$ cat src/rtl/usb_tx_arbiter.sv
// rtl/usb_tx_arbiter.sv - per-burst round-robin arbiter for the USB TX FIFO write port
// Optional macro USB_TX_ARB_PRIO0_EN: channel 0 wins every arbitration it takes part in.
module usb_tx_arbiter #(
    parameter int N_REQ     = 4,
    parameter int DATA_W    = 40,
    parameter int MAX_BURST = 16,
    parameter int TIMEOUT   = 64
) (
    input  logic                    Main_CLK,
    input  logic                    Main_RESET_N,
    input  logic [N_REQ-1:0]        REQ_VALID,
    input  logic [N_REQ*DATA_W-1:0] REQ_DATA,
    input  logic [N_REQ-1:0]        REQ_LAST,
    output logic [N_REQ-1:0]        REQ_READY,
    input  logic                    TX_FULL,
    output logic [DATA_W-1:0]       TX_FIFO_Data,
    output logic                    TX_FIFO_WE,
    output logic [N_REQ-1:0]        GRANT,
    output logic                    BUSY,
    output logic                    TIMEOUT_ERR
);

    localparam int IW = (N_REQ > 1) ? $clog2(N_REQ) : 1;
    localparam int BW = $clog2(MAX_BURST);
    localparam int TW = $clog2(TIMEOUT);

    typedef enum logic {IDLE = 1'b0, XFER = 1'b1} state_t;

    state_t            state;
    logic [IW-1:0]     last_ptr;
    logic [IW-1:0]     gnt_idx;
    logic [IW-1:0]     pick_idx;
    logic [IW-1:0]     scan_idx;
    logic              pick_found;
    logic [N_REQ-1:0]  arb_valid;
    logic [BW-1:0]     burst_cnt;
    logic [TW-1:0]     idle_cnt;
    logic              beat;
    logic              cur_valid;
    logic              cur_last;
    logic              watchdog;
    logic              release_burst;

    // Scan starts one past the last owner, so a channel that just finished goes last.
    always_comb begin
        pick_found = 1'b0;
        pick_idx   = '0;
        scan_idx   = '0;
`ifdef USB_TX_ARB_PRIO0_EN
        arb_valid  = REQ_VALID & ~N_REQ'(1);
`else
        arb_valid  = REQ_VALID;
`endif
        for (int k = 1; k <= N_REQ; k++) begin
            scan_idx = IW'((int'(last_ptr) + k) % N_REQ);
            if (!pick_found && arb_valid[scan_idx]) begin
                pick_found = 1'b1;
                pick_idx   = scan_idx;
            end
        end
`ifdef USB_TX_ARB_PRIO0_EN
        if (REQ_VALID[0]) begin
            pick_found = 1'b1;
            pick_idx   = '0;
        end
`endif
    end

    always_comb begin
        REQ_READY    = GRANT & {N_REQ{~TX_FULL}};
        beat         = |(REQ_VALID & REQ_READY);
        cur_valid    = |(REQ_VALID & GRANT);
        cur_last     = |(REQ_VALID & REQ_LAST & GRANT);
        TX_FIFO_WE   = beat;
        TX_FIFO_Data = '0;
        for (int i = 0; i < N_REQ; i++) begin
            if (GRANT[i]) begin
                TX_FIFO_Data = TX_FIFO_Data | REQ_DATA[i*DATA_W +: DATA_W];
            end
        end
        // A full FIFO with valid data is back-pressure, not a stalled producer.
        watchdog      = (state == XFER) && !cur_valid && (idle_cnt == TW'(TIMEOUT - 1));
        release_burst = watchdog || (beat && (cur_last || (burst_cnt == BW'(MAX_BURST - 1))));
    end

    assign BUSY = (state == XFER);

    always_ff @(posedge Main_CLK or negedge Main_RESET_N) begin
        if (!Main_RESET_N) begin
            state       <= IDLE;
            GRANT       <= '0;
            gnt_idx     <= '0;
            last_ptr    <= IW'(N_REQ - 1);
            burst_cnt   <= '0;
            idle_cnt    <= '0;
            TIMEOUT_ERR <= 1'b0;
        end else begin
            TIMEOUT_ERR <= watchdog;
            case (state)
                IDLE: begin
                    if (pick_found) begin
                        state     <= XFER;
                        GRANT     <= N_REQ'(1) << pick_idx;
                        gnt_idx   <= pick_idx;
                        burst_cnt <= '0;
                        idle_cnt  <= '0;
                    end
                end
                XFER: begin
                    if (release_burst) begin
                        state <= IDLE;
                        GRANT <= '0;
`ifdef USB_TX_ARB_PRIO0_EN
                        if (gnt_idx != '0) begin
                            last_ptr <= gnt_idx;
                        end
`else
                        last_ptr <= gnt_idx;
`endif
                    end else if (beat) begin
                        burst_cnt <= burst_cnt + 1'b1;
                        idle_cnt  <= '0;
                    end else if (!cur_valid) begin
                        idle_cnt <= idle_cnt + 1'b1;
                    end
                end
            endcase
        end
    end

endmodule

$ cat config.mk
export PLATFORM = asap7
export DESIGN_NAME = usb_tx_arbiter
export DESIGN_NICKNAME = d
export VERILOG_FILES = /design/src/rtl/usb_tx_arbiter.sv
export SDC_FILE = /design/constraint.sdc
export NUM_CORES = 1
export LEC_CHECK = 0
export BUFFER_PORTS_ARGS = -buffer_cell BUFx2_ASAP7_75t_R
export CAP_MARGIN = 20
export CELL_PAD_IN_SITES_DETAIL_PLACEMENT = 1
export CELL_PAD_IN_SITES_GLOBAL_PLACEMENT = 1
export CORE_MARGIN = 1
export CORE_UTILIZATION = 25
export CORNER = WC
export CTS_BUF_LIST = BUFx4_ASAP7_75t_R
export CTS_CLUSTER_DIAMETER = 30
export CTS_CLUSTER_SIZE = 16
export DETAILED_ROUTE_END_ITERATION = 8
export PLACE_DENSITY = 0.88
export REMOVE_ABC_BUFFERS = 1
export SYNTH_ARGS = -nofsm -noshare
export SYNTH_HDL_FRONTEND = slang
export SYNTH_SLANG_ARGS = --single-unit
$ cat constraint.sdc
# times in ps, capacitances in fF
create_clock -name Main_CLK -period 390 [get_ports Main_CLK]
set_input_delay 78 -clock Main_CLK [delete_from_list [all_inputs] [get_ports Main_CLK]]
set_output_delay 78 -clock Main_CLK [all_outputs]
set_load 5 [all_outputs]
==> impl_results.md, run 1 <==
- Run status: finished, violations left
- Failing checks: negative setup slack
- Fraction of registers with async set/reset: 100%
- Number of instances in the synthesized netlist: 234
- Overall routing resource usage: 10.4%
- Final net count: 687
- CORE AREA: 123 sq um
- Leakage Power: 0.806 uW
- Cell at the root of the clock tree: BUFx4
- Post-Syn Area per Cell: 0.133 sq um
- Post-DRT Antenna Nets: 0
- Endpoint kind of the worst setup timing path: output port
- Transition time at the pin with the least slew margin: 144 ps
- Number of antenna cells inserted: 0
- Via-to-Cell Ratio: 7.11
- Insertion delay to the later sink of the worst-skew pair: 76 ps
- Vias in the first global route: 4,029
- Clock tree buffer depth: 2
- Required time of the critical path: 312 ps
- Max-Cap Viols: 0
- Share of the clock period used by the worst path: 120%
- H-tree depth: 1
- Flip-flop cell with the highest count after synthesis: DFFASRHQNx1
- Vias after detailed routing: 4,246
- Wire length of the first global-routing pass: 2320 um
- Max-slew headroom: 55.0%
- Maximum achievable frequency: 2130 MHz
- Maximum vdd drop: 9850 uV
- Synth warnings: 1
- Worst-case hold slack: 16.3 ps
- First-pass DRT Iterations: 4
- Final GP Congestion: 0.552
- Share of final-layout standard cells stronger than drive strength 1: 62.1%
- Core Util, Final: 46.5%
- Post-Place Cells: 574
- Count of port buffers added during placement: 221
- Sequential area share after synthesis: 24.4%
- Final setup slack of the worst path: -79.6 ps
- Worst endpoint data arrival time: 392 ps
- Max-slew violations: 0
- Global-route congestion overflow total: 0
- Setup repair after global routing missed its margin: true
- Average detailed-routed wire length per instance: 2.84 um
- DRT Wirelength: 1690 um
- Die outline area: 173 sq um
- Setup crit start kind: flop
- Area post-placement: 51.8 sq um
- Hold-fix buffer count after cts: 0
- DRC: 0
- Power Density: 13,700 nW/um^2
- Classification of the worst-slack hold path: in -> async
- Hold Fails Final Rpt: 0
- Total of endpoints with negative setup slack in the final report: 62
- Clock slew at the register clock pins of the worst setup and hold paths: 37 ps
- Total Power Consumption: 783 uW
- Final Skew: 5.26 ps
- Largest net degree at the start of global routing: 43
- Area added between synthesis and finish: 83.9%
- Finished Cell Area: 57.2 sq um
- Final cell count without fillers: 597
- Die Span X: 13.2 um
- Number of rows in the core area: 41
- Clock sink count: 20
- Clock buffer count from CTS: 3
- Estimated wirelength of the detail-placed design: 1220 um
- Crit Path Category: reg -> out
- Post-layout min period: 470 ps
- Count of routing violations after the opening detailed-route iteration: 181
- Largest fanout on the critical path: 5
- Clock tree from TritonCTS: done
- Cell variety after synth: 30
- Cell area after synthesis: 31.1 sq um
- Initial cell density of the core: 25.3%
- Die span in y: 13.2 um
- Total of flip-flops plus latches after synthesis: 20
- Number of top-level pins: 222
flip-flops by register name, indices dropped and copies added, names as in the netlist:
signal / cells
idle_cnt: 6
GRANT: 4
burst_cnt: 4
gnt_idx: 2
last_ptr: 2
BUSY: 1
TIMEOUT_ERR: 1
critical path: stages (launching register included):
cell	delay (ps)
DFFASRHQNx1	112
INVx3	40
BUFx2	38
AO22x2	48
OA21x2	45
BUFx6f	30
power breakdown:
part / total [uW] / switching [uW] / internal (uW)
Combinational: 670 / 350 / 320
Clock: 27.3 / 15.9 / 11.4
Sequential: 85.6 / 15.3 / 70.2
Total: 783 / 381 / 401
cells in the mapped netlist (3+ instances only):
cell type | instances | area share, %
AND2x2 | 6 | 1.7
AO21x1 | 3 | 0.84
AO221x1 | 42 | 20
AO22x1 | 43 | 18
AOI21x1 | 4 | 1.5
BUFx2 | 19 | 4.5
DFFASRHQNx1 | 20 | 24
INVx1 | 15 | 2.1
INVx2 | 4 | 0.75
NAND2x1 | 10 | 2.8
NOR2x1 | 14 | 3.9
OA21x2 | 8 | 2.6
OAI21x1 | 3 | 1.1
OAI22x1 | 8 | 3.7
OR2x2 | 7 | 2.0
OR3x1 | 6 | 1.7
OR4x1 | 3 | 0.98
path summary, 6_finish.rpt:
path	depth (start not counted)	startpoint	endpoint	slack, ps
max in group asynchronous	1	Main_RESET_N	last_ptr[0]	300
setup reg to reg	8	GRANT[2]	idle_cnt[5]	-72
hold reg to reg	1	gnt_idx[0]	gnt_idx[0]	85
setup / recovery	5	GRANT[2]	TX_FIFO_WE	-80
hold / removal	1	Main_RESET_N	gnt_idx[1]	16
min in group Main_CLK	4	TX_FULL	burst_cnt[2]	80
logic make-up (layout without fill, tap and decap cells):
family,after synthesis,in the layout,share of synthesized area [%]
buffers and inverters,41,303,8.34
flip-flops,20,20,24.4
other,1,20,0.141
AO/OA/AOI/OAI,120,120,51.8
AND/OR/NAND/NOR,52,52,15.4
layout make-up:
type                    instances  area (sq um)
fillers                       860          65.9
repair buffers                280          24.1
multi-input cells             172          21.0
flip-flops and latches         20          7.58
well taps                      82          2.39
inverters                      19         0.919
tie cells                      20         0.875
clock buffers                   3         0.306
clock inverters                 1        0.0583
cell usage in the layout (no fill, tap or decap), drive strengths merged:
cell type | netlist | layout
DFFASRHQN | 20 | 20
AO221 | 42 | 42
OA21 | 8 | 8
AND4 | 1 | 1
OR5 | 1 | 1
INV | 19 | 20
AOI22 | 1 | 1
OR2 | 7 | 7
AND2 | 6 | 6
AO22 | 43 | 43
OA211 | 2 | 2
OAI22 | 8 | 8
AO33 | 2 | 2
NOR2 | 14 | 14
OR3 | 6 | 6
OAI21 | 3 | 3
TIEHI | 1 | 20
NOR3 | 2 | 2
AO21 | 3 | 3
AOI211 | 1 | 1
BUF | 22 | 283
OR4 | 3 | 3
AOI21 | 4 | 4
AOI221 | 1 | 1
NAND2 | 10 | 10
AND3 | 2 | 2
AO32 | 2 | 2
per-layer routing:
layer,vias to the layer above,GRT usage [%],wire length [um]
M1,1493,-,-
M2,2216,21.4,559
M3,413,20.9,773
M4,122,4.20,229
M5,2,4.66,132
M6,0,0,0
M7,-,0,0
stage by stage:
| step | setup WS, ps | setup TNS, ps |
|---|---|---|
| 3_5_place_dp | -28.7 | -854 |
| 4_1_cts | -70.4 | -3232 |
| 5_1_grt | -89.4 | -4543 |
| 3_3_place_gp | -26.6 | -556 |
| 6_report | -79.6 | -3986 |
| 2_1_floorplan | -136 | -2002 |
what timing repair did:
item / CTS / global route
cloned: 2 / 6
resized for setup: 83 / 33
setup buffers: 5 / 7
pin swaps: 14 / 12
setup endpoints to repair: 61 / 63
Note: power is estimated with default switching activity, not from simulation.
==> run 2, diff against run 1 <==
--- a/config.mk
+++ b/config.mk
@@ -9,6 +9,7 @@
 export CAP_MARGIN = 20
 export CELL_PAD_IN_SITES_DETAIL_PLACEMENT = 1
 export CELL_PAD_IN_SITES_GLOBAL_PLACEMENT = 1
+export CORE_ASPECT_RATIO = 1.1
 export CORE_MARGIN = 1
 export CORE_UTILIZATION = 25
 export CORNER = WC
==> run 2 against run 1 <==
Against the previous run:
- the run still ends with negative setup slack unresolved
- global-route usage is 1.5 points higher
- non-clock buffer count is 23 higher
- worst setup slack worse by 7.4 ps
- worst hold slack better by 2.0 ps
- sequential share of layout area fell by 0.65 points
- critical path type unchanged
- routed wire length is 12% higher
- power increased by 8.9%
- first-iteration DRC count decreased by 13%
- cell area up 5.2%
- via count rose by 7.2%
- register-to-register slack improved by 8 ps
- core utilization up 2.5 points
==> impl_results.md, run 2 (synthesized netlist as in run 1, its figures left out) <==
- Share of final-layout standard cells stronger than drive strength 1: 66.5%
- Max-slew headroom: 54.9%
- Critical path's most frequent cell: BUFx6f
- Setup repair after global routing missed its margin: true
- Die span in y: 13.7 um
- Count of routing violations after the opening detailed-route iteration: 158
- DRT Wirelength: 1900 um
- Failing checks: negative setup slack
- Largest net degree at the start of global routing: 21
- Commonest cells after routing, fill and taps aside: BUFx2 (217), BUFx3 (50), AO221x1 (42)
- Vias after detailed routing: 4,552
- Most common library cell in the layout ignoring fill and taps: BUFx2
- First-pass DRT Iterations: 5
- Clock buffer count from CTS: 3
- CORE AREA: 123 sq um
- Number of rows in the core area: 43
- Core Util, Final: 49.0%
- Leading registers by flop count: idle_cnt: 6 flops, GRANT: 4 flops, burst_cnt: 4 flops
- Critical path cell sequence: INVx2 > BUFx6f > BUFx6f > AO22x1 > AO221x1 > BUFx3
- Global-route congestion overflow total: 0
- Area added between synthesis and finish: 93.4%
- Total of endpoints with negative setup slack in the final report: 61
- Hold-fix buffer count after cts: 0
- DRC: 0
- Die Span X: 12.6 um
- Run status: finished, violations left
- Setup crit start kind: flop
- Maximum achievable frequency: 2100 MHz
- Insertion delay to the later sink of the worst-skew pair: 75 ps
- Leakage Power: 0.899 uW
- Overall routing resource usage: 11.9%
- Logic depth of the worst register-to-register path: 7
- H-tree depth: 1
- Final Skew: 4.07 ps
- Clock tree from TritonCTS: done
- Final GP Congestion: 0.583
- Crit Path Category: reg -> out
- Number of top-level pins: 222
- Flip-flop count of the largest register, all copies and words added: 6
- Final setup slack of the worst path: -87.0 ps
- Vias in the first global route: 4,244
- Delay of the slowest cell on the worst path: 96 ps
- Largest fanout on the critical path: 13
- Transition time at the pin with the least slew margin: 144 ps
- Initial cell density of the core: 25.3%
- Max-slew violations: 0
- Clock tree buffer depth: 2
- Number of antenna cells inserted: 0
- Average detailed-routed wire length per instance: 3.04 um
- Top reg by flops: idle_cnt
- Estimated wirelength of the detail-placed design: 1350 um
- Required time of the critical path: 312 ps
- Sum Neg Setup Slack: -3892 ps
- Cell at the root of the clock tree: BUFx4
- Worst endpoint data arrival time: 399 ps
- Die outline area: 173 sq um
- Post-layout min period: 477 ps
- Post-DRT Antenna Nets: 0
- Number of fill cells in the layout: 893
- Count of port buffers added during placement: 221
- Maximum vdd drop: 6050 uV
- Clock sink count: 20
- Hold Fails Final Rpt: 0
- Slowest cell on the critical path: DFFASRHQNx1
- Endpoint kind of the worst setup timing path: output port
- Classification of the worst-slack hold path: in -> async
- Power Density: 14,200 nW/um^2
- Clock slew at the register clock pins of the worst setup and hold paths: 34 ps
- Worst slack at placement: -44.5 ps
- Max-Cap Viols: 0
- Wire length of the first global-routing pass: 2560 um
- Via-to-Cell Ratio: 7.29
- Final net count: 710
- Share of the clock period used by the worst path: 122%
-- run 2: cell types whose count changed in the layout (fill, tap and decap cells not counted), sizes merged --
| cell | previous run | this run |
|---|---|---|
| BUF | 283 | 306 |
-- run 2: repair_timing --
| item | CTS | global route |
|---|---|---|
| setup buffers | 18 | 8 |
| cloned | 7 | 0 |
| endpoints found under the setup margin | 63 | 64 |
| gates resized for setup | 112 | 29 |
| pin swaps | 17 | 13 |
-- run 2: where the power goes --
part           total (uW)  switching, uW  internal [uW]
Clock                26.4           14.9           11.4
Sequential           85.1           14.8           70.3
Combinational         742            375            366
Total                 853            404            448
-- run 2: metrics by stage --
| stage | instances | cell area [sq um] | total power [uW] | hold WS [ps] |
|---|---|---|---|---|
| global route | 624 | 60.2 | 874 | 20.5 |
| finish | 624 | 60.2 | 853 | 18.3 |
| floorplan | 231 | 30.2 | 454 | 35.2 |
| global placement | 588 | 53.1 | 657 | 87.4 |
| CTS | 617 | 58.5 | 808 | 19.9 |
| detailed placement | 588 | 53.1 | 663 | 89.3 |
-- run 2: layer usage --
metal / wire (um) / GRT usage [%] / vias up
M1: - / - / 1539
M2: 574 / 22.6 / 2379
M3: 901 / 24.0 / 521
M4: 326 / 7.95 / 111
M5: 94 / 3.84 / 2
M6: 0 / 0 / 0
M7: 0 / 0 / -
-- run 2: final timing paths --
kind                                     to  slack [ps]          from
setup / recovery           TX_FIFO_Data[29]         -87      GRANT[1]
hold / removal                  idle_cnt[1]          18  Main_RESET_N
max in group asynchronous       last_ptr[1]         297  Main_RESET_N
hold reg to reg                  gnt_idx[0]          88    gnt_idx[0]
setup reg to reg               burst_cnt[2]         -64      GRANT[0]
min in group Main_CLK            gnt_idx[0]          88    gnt_idx[0]
-- run 2: layout make-up --
cell class	instances	area, sq um	area share (%)
Clock inverter	1	0.0583	0.0969
Timing Repair Buffer	303	26.8	44.5
Inverter	19	0.904	1.50
Tie cell	20	0.875	1.45
Multi-Input combinational cell	172	21.2	35.2
Sequential cell	20	7.58	12.6
Tap cell	86	2.51	4.17
Clock buffer	3	0.306	0.509
-- run 2: worst max-delay path, delay by kind of cell (launching register included) --
kind	cells	cell delay, ps
flops	1	96
buf+inv	4	128
compound gates	2	96
==> run 3, diff against run 2 <==
==> config.mk (replaced) <==
export PLATFORM = asap7
export DESIGN_NAME = usb_tx_arbiter
export DESIGN_NICKNAME = d
export VERILOG_FILES = /design/src/rtl/usb_tx_arbiter.sv
export SDC_FILE = /design/constraint.sdc
export NUM_CORES = 1
export LEC_CHECK = 0
export CAP_MARGIN = 20
export CELL_PAD_IN_SITES_DETAIL_PLACEMENT = 1
export CELL_PAD_IN_SITES_GLOBAL_PLACEMENT = 1
export CORE_ASPECT_RATIO = 1.1
export CORE_MARGIN = 1
export CORE_UTILIZATION = 30
export CORNER = WC
export CTS_BUF_LIST = BUFx4_ASAP7_75t_R
export CTS_CLUSTER_DIAMETER = 30
export CTS_CLUSTER_SIZE = 16
export DETAILED_ROUTE_END_ITERATION = 8
export DONT_BUFFER_PORTS = 1
export PLACE_DENSITY = 0.71
export REMOVE_ABC_BUFFERS = 1
export SYNTH_ARGS = -nofsm -noshare
export SYNTH_HDL_FRONTEND = slang
export SYNTH_SLANG_ARGS = --single-unit
==> run 3 against run 2 <==
Against the previous run:
- the flow still finishes with violations (negative setup slack)
- sequential power fell by 2%
- global-route usage down 1.6 points
- maximum frequency up 3.5%
- final cell count decreased by 40%
- worst hold slack lost 1.2 ps
- count of clock-buffer cells in the layout stayed put
- critical path type unchanged
- largest cell class is now multi-input gates
- largest power group unchanged
==> impl_results.md, run 3 (synthesized netlist as in run 1, its figures left out) <==
- Vias in the first global route: 3,047
- Clock tree from TritonCTS: done
- Setup crit start kind: flop
- Largest net degree at the start of global routing: 22
- Area added between synthesis and finish: 32.1%
- Leading registers by flop count: idle_cnt: 6 flops, GRANT: 4 flops, burst_cnt: 4 flops
- Estimated wirelength of the detail-placed design: 1060 um
- Share of final-layout standard cells stronger than drive strength 1: 53.0%
- Max-slew headroom: 56.2%
- Number of rows in the core area: 39
- Clock slew at the register clock pins of the worst setup and hold paths: 36 ps
- Clock sink count: 20
- Net switching power figure: 348 uW
- Top reg by flops: idle_cnt
- Internal power contribution: 329 uW
- Share of the clock period used by the worst path: 118%
- Leakage Power: 0.565 uW
- Failing checks: negative setup slack
- Clock tree buffer depth: 2
- Vias after detailed routing: 3,150
- Wire length of the first global-routing pass: 1880 um
- Post-layout min period: 461 ps
- Die span in y: 12.7 um
- Average detailed-routed wire length per instance: 3.65 um
- H-tree depth: 1
- Maximum achievable frequency: 2170 MHz
- Maximum vdd drop: 4630 uV
- Final Skew: 5.51 ps
- Final net count: 470
- Initial cell density of the core: 30.6%
- Commonest cells after routing, fill and taps aside: AO221x2 (37), BUFx2 (27), AO22x2 (23)
- Required time of the critical path: 312 ps
- Clock buffer count from CTS: 3
- DRC: 0
- Setup repair after global routing missed its margin: true
- Overall routing resource usage: 10.4%
- Count of port buffers added during placement: 0
- Sum Neg Setup Slack: -3173 ps
- Cell at the root of the clock tree: BUFx4
- First-pass DRT Iterations: 5
- Max-Cap Viols: 0
- Switching share of power: 51.4%
- Transition time at the pin with the least slew margin: 140 ps
- Global-route congestion overflow total: 0
- Part of the total power dissipated in combinational logic: 83.8%
- Via-to-Cell Ratio: 8.38
- Power Density: 16,500 nW/um^2
- Endpoint kind of the worst setup timing path: output port
- Final setup slack of the worst path: -70.6 ps
- Run status: finished, violations left
- Max-slew violations: 0
- Flip-flop count of the largest register, all copies and words added: 6
- Number of fill cells in the layout: 618
- Total Power Consumption: 678 uW
- Count of routing violations after the opening detailed-route iteration: 125
- Post-DRT Antenna Nets: 0
- Fraction of power consumed by the clock network: 3.9%
- Crit Path Category: reg -> out
- Hold Fails Final Rpt: 0
- Number of antenna cells inserted: 0
- Most common library cell in the layout ignoring fill and taps: AO221x2
- Die outline area: 148 sq um
- Worst endpoint data arrival time: 383 ps
- Die Span X: 11.7 um
- Total of endpoints with negative setup slack in the final report: 58
- DRT Wirelength: 1370 um
- Sequential share of power: 12.3%
- Final GP Congestion: 0.535
- Insertion delay to the later sink of the worst-skew pair: 76 ps
- CORE AREA: 102 sq um
- Largest fanout on the critical path: 7
- Core Util, Final: 40.4%
- Number of top-level pins: 222
- Classification of the worst-slack hold path: in -> async
## run 3: worst paths after layout
check | from | slack (ps) | to | depth (start not counted)
hold reg to reg | gnt_idx[0] | 84 | gnt_idx[0] | 1
max in group asynchronous | Main_RESET_N | 300 | last_ptr[1] | 1
setup reg to reg | GRANT[0] | -59 | burst_cnt[2] | 7
setup / recovery | GRANT[1] | -71 | TX_FIFO_Data[20] | 6
min in group Main_CLK | REQ_VALID[2] | 36 | GRANT[1] | 2
hold / removal | Main_RESET_N | 17 | idle_cnt[0] | 1
## run 3: repair_timing
| item | CTS | global route |
|---|---|---|
| hold endpoints to repair | 20 | 0 |
| pin swaps | 25 | 10 |
| hold buffers | 1 | 0 |
| cloned | 8 | 0 |
| gates resized for setup | 91 | 26 |
| setup buffers | 6 | 4 |
| setup endpoints to repair | 59 | 60 |
## run 3: per-stage QoR
step / instances / hold WS, ps / setup WS, ps / area [sq um]
after global placement: 354 / 39.1 / -23.4 / 36.4
after floorplan: 231 / 35.2 / -136 / 30.2
after detailed placement: 354 / 39.5 / -26.2 / 36.4
after CTS: 373 / 18.5 / -69.9 / 40.3
final: 376 / 17.1 / -70.6 / 41.1
after global routing: 376 / 22.1 / -77.7 / 41.1
## run 3: routing by layer
metal,GRT usage (%),wire length [um],vias up
M3,21.2,630,350
M7,0,0,-
M5,5.59,122,0
M1,-,-,1059
M4,5.79,234,110
M2,18.4,384,1631
M6,0,0,0
## run 3: cell type report
class	instances	area (sq um)	area share, %
Multi-Input combinational cell	172	21.8	53.0
Clock buffer	3	0.306	0.745
Clock inverter	1	0.0583	0.142
Sequential cell	20	7.58	18.4
Timing Repair Buffer	63	7.32	17.8
Tie cell	20	0.875	2.13
Tap cell	78	2.27	5.53
Inverter	19	0.904	2.20
## run 3: critical path, stage by stage, from the launching register on
cell	delay, ps
DFFASRHQNx1	96
INVx2	20
BUFx6f	34
BUFx12f	30
AO22x1	39
AO221x1	52
BUFx6f	34
## run 3: power groups by stage
stage	combinational [uW]	sequential, uW	clock, uW
floorplan	361	92.3	0
global placement	467	83.8	0
detailed placement	471	84.5	0
CTS	553	83.3	27.3
global route	586	84.4	27.9
finish	569	83.1	26.5
